===== config.mk =====
export PLATFORM = ihp-sg13g2
export DESIGN_NAME = kcounter_ctrl
export DESIGN_NICKNAME = d
export VERILOG_FILES = /design/src/rtl/kcounter_ctrl.sv
export SDC_FILE = /design/constraint.sdc
export NUM_CORES = 1
export LEC_CHECK = 0
export BUFFER_PORTS_ARGS = -buffer_cell sg13g2_buf_2
export CAP_MARGIN = 20
export CORE_AREA = 18 18 81 84
export CTS_BUF_LIST = sg13g2_buf_8
export CTS_CLUSTER_DIAMETER = 150
export DETAILED_ROUTE_END_ITERATION = 7
export DIE_AREA = 0 0 99 102
export HOLD_SLACK_MARGIN = 0.02
export PLACE_DENSITY = 0.4
export SLEW_MARGIN = 20
export SYNTH_ARGS = -nofsm -noshare
export SYNTH_HDL_FRONTEND = slang
export SYNTH_SLANG_ARGS = --single-unit

===== constraint.sdc =====
create_clock -name fpga_clk_i -period 1.95 [get_ports fpga_clk_i]
set_input_delay 0.39 -clock fpga_clk_i [delete_from_list [all_inputs] [get_ports fpga_clk_i]]
set_output_delay 0.39 -clock fpga_clk_i [all_outputs]
set_load 0.02 [all_outputs]

===== src/rtl/kcounter_ctrl.sv =====
// kcounter_ctrl: ADPLL K-counter sequencer issuing count instructions and carry/borrow pulses.
// Optional lock detector built when KCOUNTER_LOCK_DETECT_EN is defined; otherwise locked_o is 0.
module kcounter_ctrl #(
  parameter int WIDTH = 5,
  parameter int LOCK_WINDOW = 64
) (
  input  logic                    fpga_clk_i,
  input  logic                    reset_i,
  input  logic                    enable_i,
  input  logic                    pd_up_i,
  input  logic                    pd_dn_i,
  input  logic [WIDTH-2:0]        threshold_i,
  input  logic signed [WIDTH-1:0] counter_val_i,
  output logic [1:0]              count_instr_o,
  output logic                    clear_o,
  output logic                    carry_o,
  output logic                    borrow_o,
  output logic                    locked_o
);
  typedef enum logic [1:0] {IDLE, COUNT, CLEAR, SETTLE} state_t;
  // Clamp keeps the one in-flight step after detection from wrapping the counter
  localparam logic signed [WIDTH-1:0] KMAX = WIDTH'(2**(WIDTH-1)-2);
  state_t state, state_n;
  logic signed [WIDTH-1:0] k, kn;
  logic up, dn, clear_n;
  logic [1:0] instr_n;
  always_comb begin
    k = ({1'b0, threshold_i} > KMAX) ? KMAX : {1'b0, threshold_i};
    kn = -k;
    up = enable_i && state == COUNT && k != '0 && counter_val_i >= k;
    dn = enable_i && state == COUNT && k != '0 && counter_val_i <= kn;
    state_n = !enable_i ? IDLE :
              state == IDLE ? COUNT :
              state == COUNT ? ((up || dn) ? CLEAR : COUNT) :
              state == CLEAR ? SETTLE : COUNT;
    instr_n = state_n != COUNT ? 2'b00 :
              (pd_up_i && !pd_dn_i) ? 2'b01 :
              (pd_dn_i && !pd_up_i) ? 2'b10 : 2'b00;
    clear_n = state_n == IDLE || state_n == CLEAR;
  end
  always_ff @(posedge fpga_clk_i) begin
    if (reset_i) begin
      state <= IDLE;
      count_instr_o <= 2'b00;
      clear_o <= 1'b1;
      carry_o <= 1'b0;
      borrow_o <= 1'b0;
    end else begin
      state <= state_n;
      count_instr_o <= instr_n;
      clear_o <= clear_n;
      carry_o <= up;
      borrow_o <= dn;
    end
  end
`ifdef KCOUNTER_LOCK_DETECT_EN
  localparam int LW = $clog2(LOCK_WINDOW + 1);
  localparam logic [LW-1:0] LMAX = LW'(LOCK_WINDOW);
  logic [LW-1:0] lock_cnt, lock_n;
  always_comb
    lock_n = (state_n == IDLE || up || dn) ? '0 :
             (state == COUNT && lock_cnt != LMAX) ? lock_cnt + LW'(1) : lock_cnt;
  always_ff @(posedge fpga_clk_i) begin
    if (reset_i) begin
      lock_cnt <= '0;
      locked_o <= 1'b0;
    end else begin
      lock_cnt <= lock_n;
      locked_o <= lock_n == LMAX;
    end
  end
`else
  assign locked_o = 1'b0;
`endif
endmodule

==> key figures, run 1 <==
Yosys
  – Ys Warns: 1
  – Cell Area, Synth: 896.3 sq um
  – Synth Instances: 63
  – Synthesized flop and latch total: 7
  – Synth cell types: 24
  – Mean area per synthesized cell: 14.23 sq um
  – Seq/Total Area, Yosys: 38.26%

Worst setup path
  – Worst R2R Setup Slack: 1.01 ns
  – Worst R2R Path Depth: 5
  – Worst r2r src: state[1]
  – WP data required: 1.96 ns
  – Startpoint types: input pin
  – Arr. time, crit path: 1.28 ns
  – Worst-path fanout max: 8
  – Setup CP Type: input pin to flip-flop
  – CP endpoint kind: flip-flop
  – Worst r2r dst: count_instr_o[1]

CTS
  – Clock Tree Buf Depth: 2
  – Hold_buf cts: 0
  – H-tree Lvls: 1
  – Cts bufs inserted: 3
  – Postcts setup bufs: 0
  – Clk sinks: 7
  – Clock Pin Slew Worst Setup and Hold Paths: 0.02 ns
  – CTS tree: done
  – Worst skew pair latency: 0.12 ns
  – Root Driver: buf_8
  – Post-cts sizing count: 0

Layout
  – Final layout net count: 105
  – Post-layout util: around 28%
  – Filler cell count: 287
  – Area growth, synth to finish: 27.13%
  – Share of post-route cells with drive strength above 1: 25.56%
  – Most common cell after layout, fill and taps aside: buf_2
  – Leading cell types in the layout, fill and taps excluded: buf_2, o21ai_1, dfrbpq_1, tiehi, inv_1
  – Diode count: 0

Detailed routing
  – Post-Route WL: 1.649 mm
  – DRC Markers: 0
  – Max Used Layer: Metal4
  – Metal4 Wirelength: approximately 10 um
  – Routed vias/inst: 4.900
  – Detail Route Antenna Nets: 0
  – Pre-antenna DRT Iters: 4
  – Routed wl Metal3: approximately 560 um
  – Starting DRT DRC Count: 26
  – Wire per inst: about 18 um
  – Metal2 Wirelength: about 1.1 mm
  – DR vias: 441

STA
  – Fin crit period: 1.273 ns
  – Relative slew slack: between 90% and 100%
  – PnR worst setup slack: between 0.6 and 0.7 ns
  – Clk_skew: about 0.0011 ns
  – Highest Clock Rate: about 790 MHz
  – Final Hold Violating Endpoints: 0
  – Worst-Margin Slew: 0.1810 ns
  – Crit share post-route: about two thirds
  – Slew Limit Fails: 0
  – RSZ-0062 raised after global routing: false
  – Max-fanout violation count: 0
  – Setup TNS: 0 ns
  – Setup violators final: 0

Die
  – Initial Util: between 20% and 30%
  – TAP cells: 0
  – Die height: between 100 and 150 um
  – # IOs: 20
  – Core Area: between 4000 and 5000 sq um
  – Die Wd: 99 um
  – Total die area: roughly 10000 sq um
  – Site row count: 17

Global routing
  – Vias in the first global route: 450
  – First-pass GRT wire length: 2.743 mm
  – Largest net degree at the start of global routing: 9
  – Initial antenna violation count: 0
  – Overflow after GRT: 0
  – Total GRT Usage: 2.566%

Flow run
  – Max Cap Violations: 0

Placement
  – Worst slack, placed: 0.5379 ns
  – Hpwl dp: around 1.4 mm
  – GPL Wtd Cong: 0.4496
  – PortBufs: 18

Outcome
  – Status: complete, no violations

Worst hold path
  – Tightest Hold Check Type: flip-flop to flip-flop
  – Hold Crit Start: state[1]
  – Hold endpoint: state[1]
  – Worst Hold Depth: 2

Pwr
  – Maximum VDD drop: 1.365 mV
  – Pwr dens: 349.8 nW/um^2
  – LEAKAGE: between 150 and 200 nW
[area by class of cell]
| class | instances | area (sq um) | share of cell area, % |
|---|---|---|---|
| inverter | 5 | 27.22 | 2.389 |
| clock inverter | 1 | 5.443 | 0.4777 |
| clock buffer | 3 | 70.76 | 6.210 |
| multi-input combinational | 46 | 457.2 | 40.13 |
| sequential | 7 | 342.9 | 30.10 |
| tie | 8 | 58.06 | 5.096 |
| timing repair buffer | 20 | 177.8 | 15.61 |
[metal layers]
layer   track usage, %  up-vias
Metal1               -      264
Metal4               0        0
Metal3           3.159        6
Metal5               0        -
Metal2           7.569      171
[kinds of logic (layout without fill, tap and decap cells)]
kind of cell | Yosys count | after routing | synth area share [%]
AO/OA/AOI/OAI | 14 | 14 | 17.21
XOR/XNOR | 1 | 1 | 1.619
buffers and inverters | 8 | 29 | 9.109
flip-flops | 7 | 7 | 38.26
other | 2 | 8 | 1.619
AND/OR/NAND/NOR | 31 | 31 | 32.19
[through the flow]
step / cells / hold slack (ns) / power (mW) / area, sq um
floorplan: 69 / 0.2974 / 0.2295 / 939.9
global placement: 86 / 0.3342 / 0.2459 / 1063
detailed placement: 86 / 0.3260 / 0.2443 / 1063
CTS: 90 / 0.3325 / 0.4036 / 1139
global route: 90 / 0.3585 / 0.4178 / 1139
finish: 90 / 0.3344 / 0.3985 / 1139
[where the power goes]
group | internal [mW] | switching (mW) | total [mW]
clock | 0.114 | 0.0411 | 0.156
combinational | 0.0206 | 0.0238 | 0.0443
sequential | 0.198 | 0.000680 | 0.199
total | 0.333 | 0.0656 | 0.399
[worst max path at each step]
stage | end | slack (ns) | depth (start not counted) | startpoint
after CTS | state[1] | 0.67 | 8 | threshold_i[2]
after global placement | state[1] | 0.51 | 8 | threshold_i[2]
after global routing | state[0] | 0.56 | 8 | threshold_i[1]
after detailed placement | count_instr_o[1] | 0.54 | 8 | threshold_i[2]
final | count_instr_o[1] | 0.68 | 8 | threshold_i[2]
after floorplan | count_instr_o[0] | 0.73 | 7 | threshold_i[1]
[sequential cells by signal (all words and copies together), names as in the netlist]
register / cells
borrow_o: 1
carry_o: 1
clear_o: 1
count_instr_o: 2
state: 2
[synthesized netlist by cell type]
cell      count  share of area, %
a21o_1        3               4.3
a21oi_1       1               1.0
a221oi_1      3               4.9
and2_1        2               2.0
and4_1        2               3.2
buf_1         1              0.81
buf_8         2               5.3
dfrbpq_1      7                38
inv_1         5               3.0
nand2_1       4               3.2
nand2b_1      5               5.1
nand3_1       1               1.0
nand3b_1      1               1.4
nor2_1        5               4.0
nor2_2        1               1.2
nor2b_1       4               4.0
nor2b_2       1               1.4
nor3_1        1               1.0
nor4_1        2               2.4
o21ai_1       7               7.1
or2_1         2               2.0
tiehi         1              0.81
tielo         1              0.81
xnor2_1       1               1.6
[critical path, cell delays in order]
cell and delay, ns:
buf_2 0.06, buf_1 0.15, and2_1 0.12, o21ai_1 0.06
a21o_1 0.13, a221oi_1 0.19, nor2b_2 0.09, and4_1 0.09
No activity file was read; power rests on OpenSTA's default activity.
==> run 2, diff against run 1 <==
--- a/config.mk
+++ b/config.mk
@@ -13,7 +13,7 @@
 export DETAILED_ROUTE_END_ITERATION = 7
 export DIE_AREA = 0 0 99 102
 export HOLD_SLACK_MARGIN = 0.02
-export PLACE_DENSITY = 0.4
+export PLACE_DENSITY = 0.41
 export SLEW_MARGIN = 20
 export SYNTH_ARGS = -nofsm -noshare
 export SYNTH_HDL_FRONTEND = slang
==> constraint.sdc (replaced) <==
create_clock -name fpga_clk_i -period 1.17 [get_ports fpga_clk_i]
set_input_delay 0.234 -clock fpga_clk_i [delete_from_list [all_inputs] [get_ports fpga_clk_i]]
set_output_delay 0.234 -clock fpga_clk_i [all_outputs]
set_load 0.02 [all_outputs]
==> run 2 against run 1 <==
Flip-flop and latch count unchanged. Sequential share of layout area fell by 1.3 points. Die area is the same. Largest cell class unchanged.
==> key figures, run 2 (synthesis gave the netlist of run 1 again) <==
Die
  – Core Area: 4010 sq um
  – Total die area: about 10000 sq um
  – TAP cells: 0
  – # IOs: 20
  – Site row count: 17
  – Die Wd: a little under 100 um
  – Die height: between 100 and 150 um
  – Initial Util: 22.35%

Layout
  – Final layout net count: 109
  – Top flop regs: count_instr_o (2), state (2)
  – Share of post-route cells with drive strength above 1: 26.60%
  – Diode count: 0
  – Design Area, Final: around 1200 sq um
  – Area growth, synth to finish: 33.00%
  – Leading cell types in the layout, fill and taps excluded: buf_2, o21ai_1, dfrbpq_1, tiehi, inv_1
  – Most common cell after layout, fill and taps aside: buf_2

Worst setup path
  – CP top delay family: simple AND/OR/NAND/NOR gates
  – Worst-path fanout max: 6
  – Setup CP Type: input pin to flip-flop
  – CP cell instances: buf_2 -> buf_8 -> nand2b_1 -> a21o_1 -> a21o_1 -> nand3_1 -> nor2b_2 -> and4_1
  – Crit-path most repeated cell: a21o_1
  – WP buf/inv: 2
  – WP data required: 1.17 ns
  – Crit-path slowest cell: and4_1
  – Critical path's largest stage delay: 0.16 ns
  – CP endpoint kind: flip-flop
  – Startpoint types: input pin
  – Arr. time, crit path: 1.05 ns

STA
  – Clk_skew: 0.0005468 ns
  – Fin crit period: 1.053 ns
  – Max-fanout violation count: 0
  – Relative slew slack: 91.94%
  – Worst-Margin Slew: 0.2021 ns
  – Crit share post-route: 89.97%
  – Highest Clock Rate: 949.9 MHz
  – RSZ-0062 raised after global routing: false
  – Final Hold Violating Endpoints: 0
  – Setup violators final: 0
  – Slew Limit Fails: 0

Pwr
  – Clk pwr share: roughly two fifths
  – Pwr dens: around 560 nW/um^2
  – Sequential power share: 49.2%
  – NetSw: 0.1124 mW
  – Combinational share of power: between 10% and 20%
  – Power consumption: 0.6722 mW
  – Maximum VDD drop: roughly 5.1 mV
  – Int Power: about 0.56 mW
  – Sw frac: 16.72%
  – LEAKAGE: 178.3 nW

Flow run
  – Max Cap Violations: 0

Detailed routing
  – Pre-antenna DRT Iters: 4
  – DRC Markers: 0
  – Detail Route Antenna Nets: 0
  – DR vias: 465
  – Post-Route WL: 1.726 mm
  – Wire per inst: 18.36 um
  – Routed vias/inst: 4.947
  – Starting DRT DRC Count: 25

Placement
  – Hpwl dp: 1.490 mm
  – PortBufs: 18
  – GPL Wtd Cong: 0.4550
  – Placed cell area: 1109 sq um

CTS
  – Clock Pin Slew Worst Setup and Hold Paths: 0.02 ns
  – Worst skew pair latency: 0.12 ns
  – Clock Tree Buf Depth: 2
  – H-tree Lvls: 1
  – Clk sinks: 7
  – Root Driver: buf_8
  – Cts bufs inserted: 3
  – CTS tree: done

Global routing
  – Vias in the first global route: just over 500
  – Initial antenna violation count: 0
  – Overflow after GRT: 0
  – First-pass GRT wire length: 3.016 mm
  – Largest net degree at the start of global routing: 8
  – Total GRT Usage: 2.753%

Outcome
  – Status: complete, no violations

Worst hold path
  – Tightest Hold Check Type: input pin to flip-flop
## run 2: per-stage QoR
stage,cells,util [%],hold slack [ns],setup slack (ns),TNS [ns]
after floorplan,69,-,0.2868,0.1109,0
after global placement,90,27.65,0.3303,0.004102,0
after detailed placement,90,27.65,0.3326,-0.005342,-0.007934
after CTS,94,29.55,0.2452,0.1183,0
after global routing,94,29.73,0.2607,0.01669,0
final,94,29.73,0.2476,0.1173,0
## run 2: final timing paths
| kind | end | depth (start not counted) | startpoint | slack, ns |
|---|---|---|---|---|
| worst min register to register | state[1] | 2 | state[1] | 0.34 |
| worst min-delay path | borrow_o | 2 | reset_i | 0.25 |
| worst max register to register | state[1] | 5 | state[1] | 0.22 |
| worst max-delay path | count_instr_o[1] | 8 | threshold_i[1] | 0.12 |
## run 2: layer usage
layer | part of all wire (%) | wire, um | global-route usage, % | vias up
Metal4 | 0.17 | 3 | 0 | 0
Metal1 | - | - | - | 272
Metal2 | 56 | 971 | 6.300 | 191
Metal5 | 0 | 0 | 0 | -
Metal3 | 44 | 751 | 4.831 | 2
## run 2: area by class of cell
cell class / instances / area [sq um]
repair buffers: 24 / 223.2
multi-input cells: 46 / 464.5
fillers: 292 / 2818
flip-flops and latches: 7 / 342.9
tie cells: 8 / 58.06
clock buffers: 3 / 70.76
inverters: 5 / 27.22
clock inverters: 1 / 5.443
## run 2: timing repair
action,in CTS,in global routing
endpoints found under the setup margin,0,1
hold buffers,0,0
setup buffers,0,0
gates resized for setup,0,1
## run 2: power groups by stage
| stage | combinational (mW) | clock (mW) | sequential (mW) |
|---|---|---|---|
| after floorplan | 0.0467 | 0 | 0.336 |
| after global placement | 0.0812 | 0 | 0.333 |
| after detailed placement | 0.0807 | 0 | 0.333 |
| after CTS | 0.0809 | 0.266 | 0.331 |
| after global routing | 0.0920 | 0.279 | 0.331 |
| final | 0.0813 | 0.260 | 0.331 |
==> run 3, diff against run 2 <==
--- a/config.mk
+++ b/config.mk
@@ -8,7 +8,7 @@
 export BUFFER_PORTS_ARGS = -buffer_cell sg13g2_buf_2
 export CAP_MARGIN = 20
 export CORE_AREA = 18 18 81 84
-export CTS_BUF_LIST = sg13g2_buf_8
+export CTS_BUF_LIST = sg13g2_buf_4 sg13g2_buf_8
 export CTS_CLUSTER_DIAMETER = 150
 export DETAILED_ROUTE_END_ITERATION = 7
 export DIE_AREA = 0 0 99 102
==> run 3 against run 2 <==
Sequential share of layout area is 0.86 points higher. Highest routed layer unchanged. Global-route usage is essentially flat. Largest power group unchanged. Combinational power is 1% lower. Critical path depth stayed put.
==> key figures, run 3 (synthesis gave the netlist of run 1 again) <==
Die
  – Total die area: 10100 sq um
  – Initial Util: between 20% and 30%
  – # IOs: 20
  – Core Area: 4010 sq um
  – TAP cells: 0
  – Die Wd: 99 um
  – Site row count: 17
  – Die height: 102 um

CTS
  – Root Driver: buf_4
  – Clock Pin Slew Worst Setup and Hold Paths: 0.04 ns
  – H-tree Lvls: 1
  – Post-cts sizing count: 0
  – Hold_buf cts: 0
  – Clock Tree Buf Depth: 2
  – Worst skew pair latency: 0.16 ns
  – CTS tree: done
  – Cts bufs inserted: 3
  – Postcts setup bufs: 0
  – Clk sinks: 7

Placement
  – Worst slack, placed: -0.005342 ns
  – PortBufs: 18
  – Hpwl dp: 1.490 mm
  – Placed cell area: about 1100 sq um
  – GPL Wtd Cong: 0.4550
  – Cells after DPL: 90

Pwr
  – Pwr dens: 488.5 nW/um^2
  – Power consumption: 0.5655 mW
  – Maximum VDD drop: 3.767 mV
  – LEAKAGE: 179.2 nW

Worst setup path
  – WP data required: 1.21 ns
  – Critical path's largest stage delay: between 0.15 and 0.2 ns
  – Crit-path most repeated cell: a21o_1
  – Worst r2r src: state[1]
  – WP buf/inv: 2
  – Crit path launch: threshold_i[1]
  – Crit-path slowest cell: and4_1
  – Worst-path fanout max: 6
  – CP cell instances: buf_2 -> buf_8 -> nand2b_1 -> a21o_1 -> a21o_1 -> nand3_1 -> nor2b_2 -> and4_1
  – CP endpoint kind: flip-flop
  – Worst R2R Path Depth: 5
  – CP top delay family: simple AND/OR/NAND/NOR gates
  – Arr. time, crit path: 1.05 ns
  – Setup CP Type: input pin to flip-flop
  – WP depth: 8
  – Startpoint types: input pin

STA
  – Slew Limit Fails: 0
  – Worst-Margin Slew: 0.2010 ns
  – Hold WS: between 0.2 and 0.25 ns
  – Crit share post-route: between 80% and 90%
  – Clk_skew: 0.001739 ns
  – RSZ-0062 raised after global routing: false
  – Fin crit period: between 1 and 1.5 ns
  – Relative slew slack: 91.98%
  – Highest Clock Rate: 996.9 MHz
  – Setup TNS: 0 ns
  – Setup violators final: 0
  – Final Hold Violating Endpoints: 0
  – Max-fanout violation count: 0
  – PnR worst setup slack: 0.1669 ns

Layout
  – Filler cell count: 296
  – Leading cell types in the layout, fill and taps excluded: buf_2, o21ai_1, dfrbpq_1, tiehi, inv_1
  – Multi-input gate area in the final layout: 457.2 sq um
  – Area growth, synth to finish: 29.15%
  – Final layout net count: 109
  – Share of post-route cells with drive strength above 1: between 20% and 30%
  – Most common cell after layout, fill and taps aside: buf_2
  – Non-Filler Instances: 94
  – Design Area, Final: roughly 1200 sq um
  – Diode count: 0
  – Register area: 342.9 sq um
  – Post-layout util: 28.87%
  – Top flop regs: count_instr_o (2), state (2)

Detailed routing
  – Wire per inst: 18.28 um
  – Detail Route Antenna Nets: 0
  – DR vias: 463
  – Routed vias/inst: 4.926
  – Post-Route WL: 1.718 mm
  – DRC Markers: 0
  – Metal4 Wirelength: 7 um
  – Metal2 Wirelength: 963 um
  – Starting DRT DRC Count: 28
  – Routed wl Metal3: 746 um
  – Pre-antenna DRT Iters: 4

Global routing
  – First-pass GRT wire length: 3.009 mm
  – Largest net degree at the start of global routing: 8
  – Overflow after GRT: 0
  – Total GRT Usage: between 2 and 3%
  – Vias in the first global route: a little over 500
  – Initial antenna violation count: 0

Outcome
  – Status: complete, no violations

Worst hold path
  – Tightest Hold Check Type: input pin to flip-flop
  – Hold Crit Start: reset_i
  – Worst Hold Depth: 2

Flow run
  – Max Cap Violations: 0
## run 3: cell types whose count changed in the layout (fill, tap and decap cells not counted)
cell    before  now
buf_4        0    3
buf_8        4    1
nor3_2       1    0
nor3_1       0    1
## run 3: final cells by class
| class | count | share of cell area [%] |
|---|---|---|
| multi-input combinational | 46 | 39.50 |
| sequential | 7 | 29.62 |
| timing repair buffer | 24 | 19.28 |
| tie | 8 | 5.016 |
| clock buffer | 3 | 3.762 |
| inverter | 5 | 2.351 |
| clock inverter | 1 | 0.4702 |
## run 3: worst register-to-register path: stages (launching register included)
cell	delay, ns
dfrbpq_1	0.18
nand3b_1	0.13
nor4_1	0.17
nand3_1	0.14
nor2b_2	0.13
a21oi_1	0.09
## run 3: path summary, 6_finish.rpt
kind                      endpoint  slack, ns
hold / removal            borrow_o       0.20
hold reg to reg           state[1]       0.34
setup / recovery  count_instr_o[1]       0.17
setup reg to reg          state[1]       0.22
## run 3: layer usage
metal	track usage, %	part of all wire, %
Metal2	6.300	56
Metal5	0	0
Metal3	4.719	43
Metal4	0	0.41
## run 3: power breakdown
| part | total, mW | switching [mW] | internal (mW) |
|---|---|---|---|
| Clock | 0.155 | 0.0589 | 0.0962 |
| Sequential | 0.330 | 0.00109 | 0.329 |
| Combinational | 0.0804 | 0.0413 | 0.0391 |
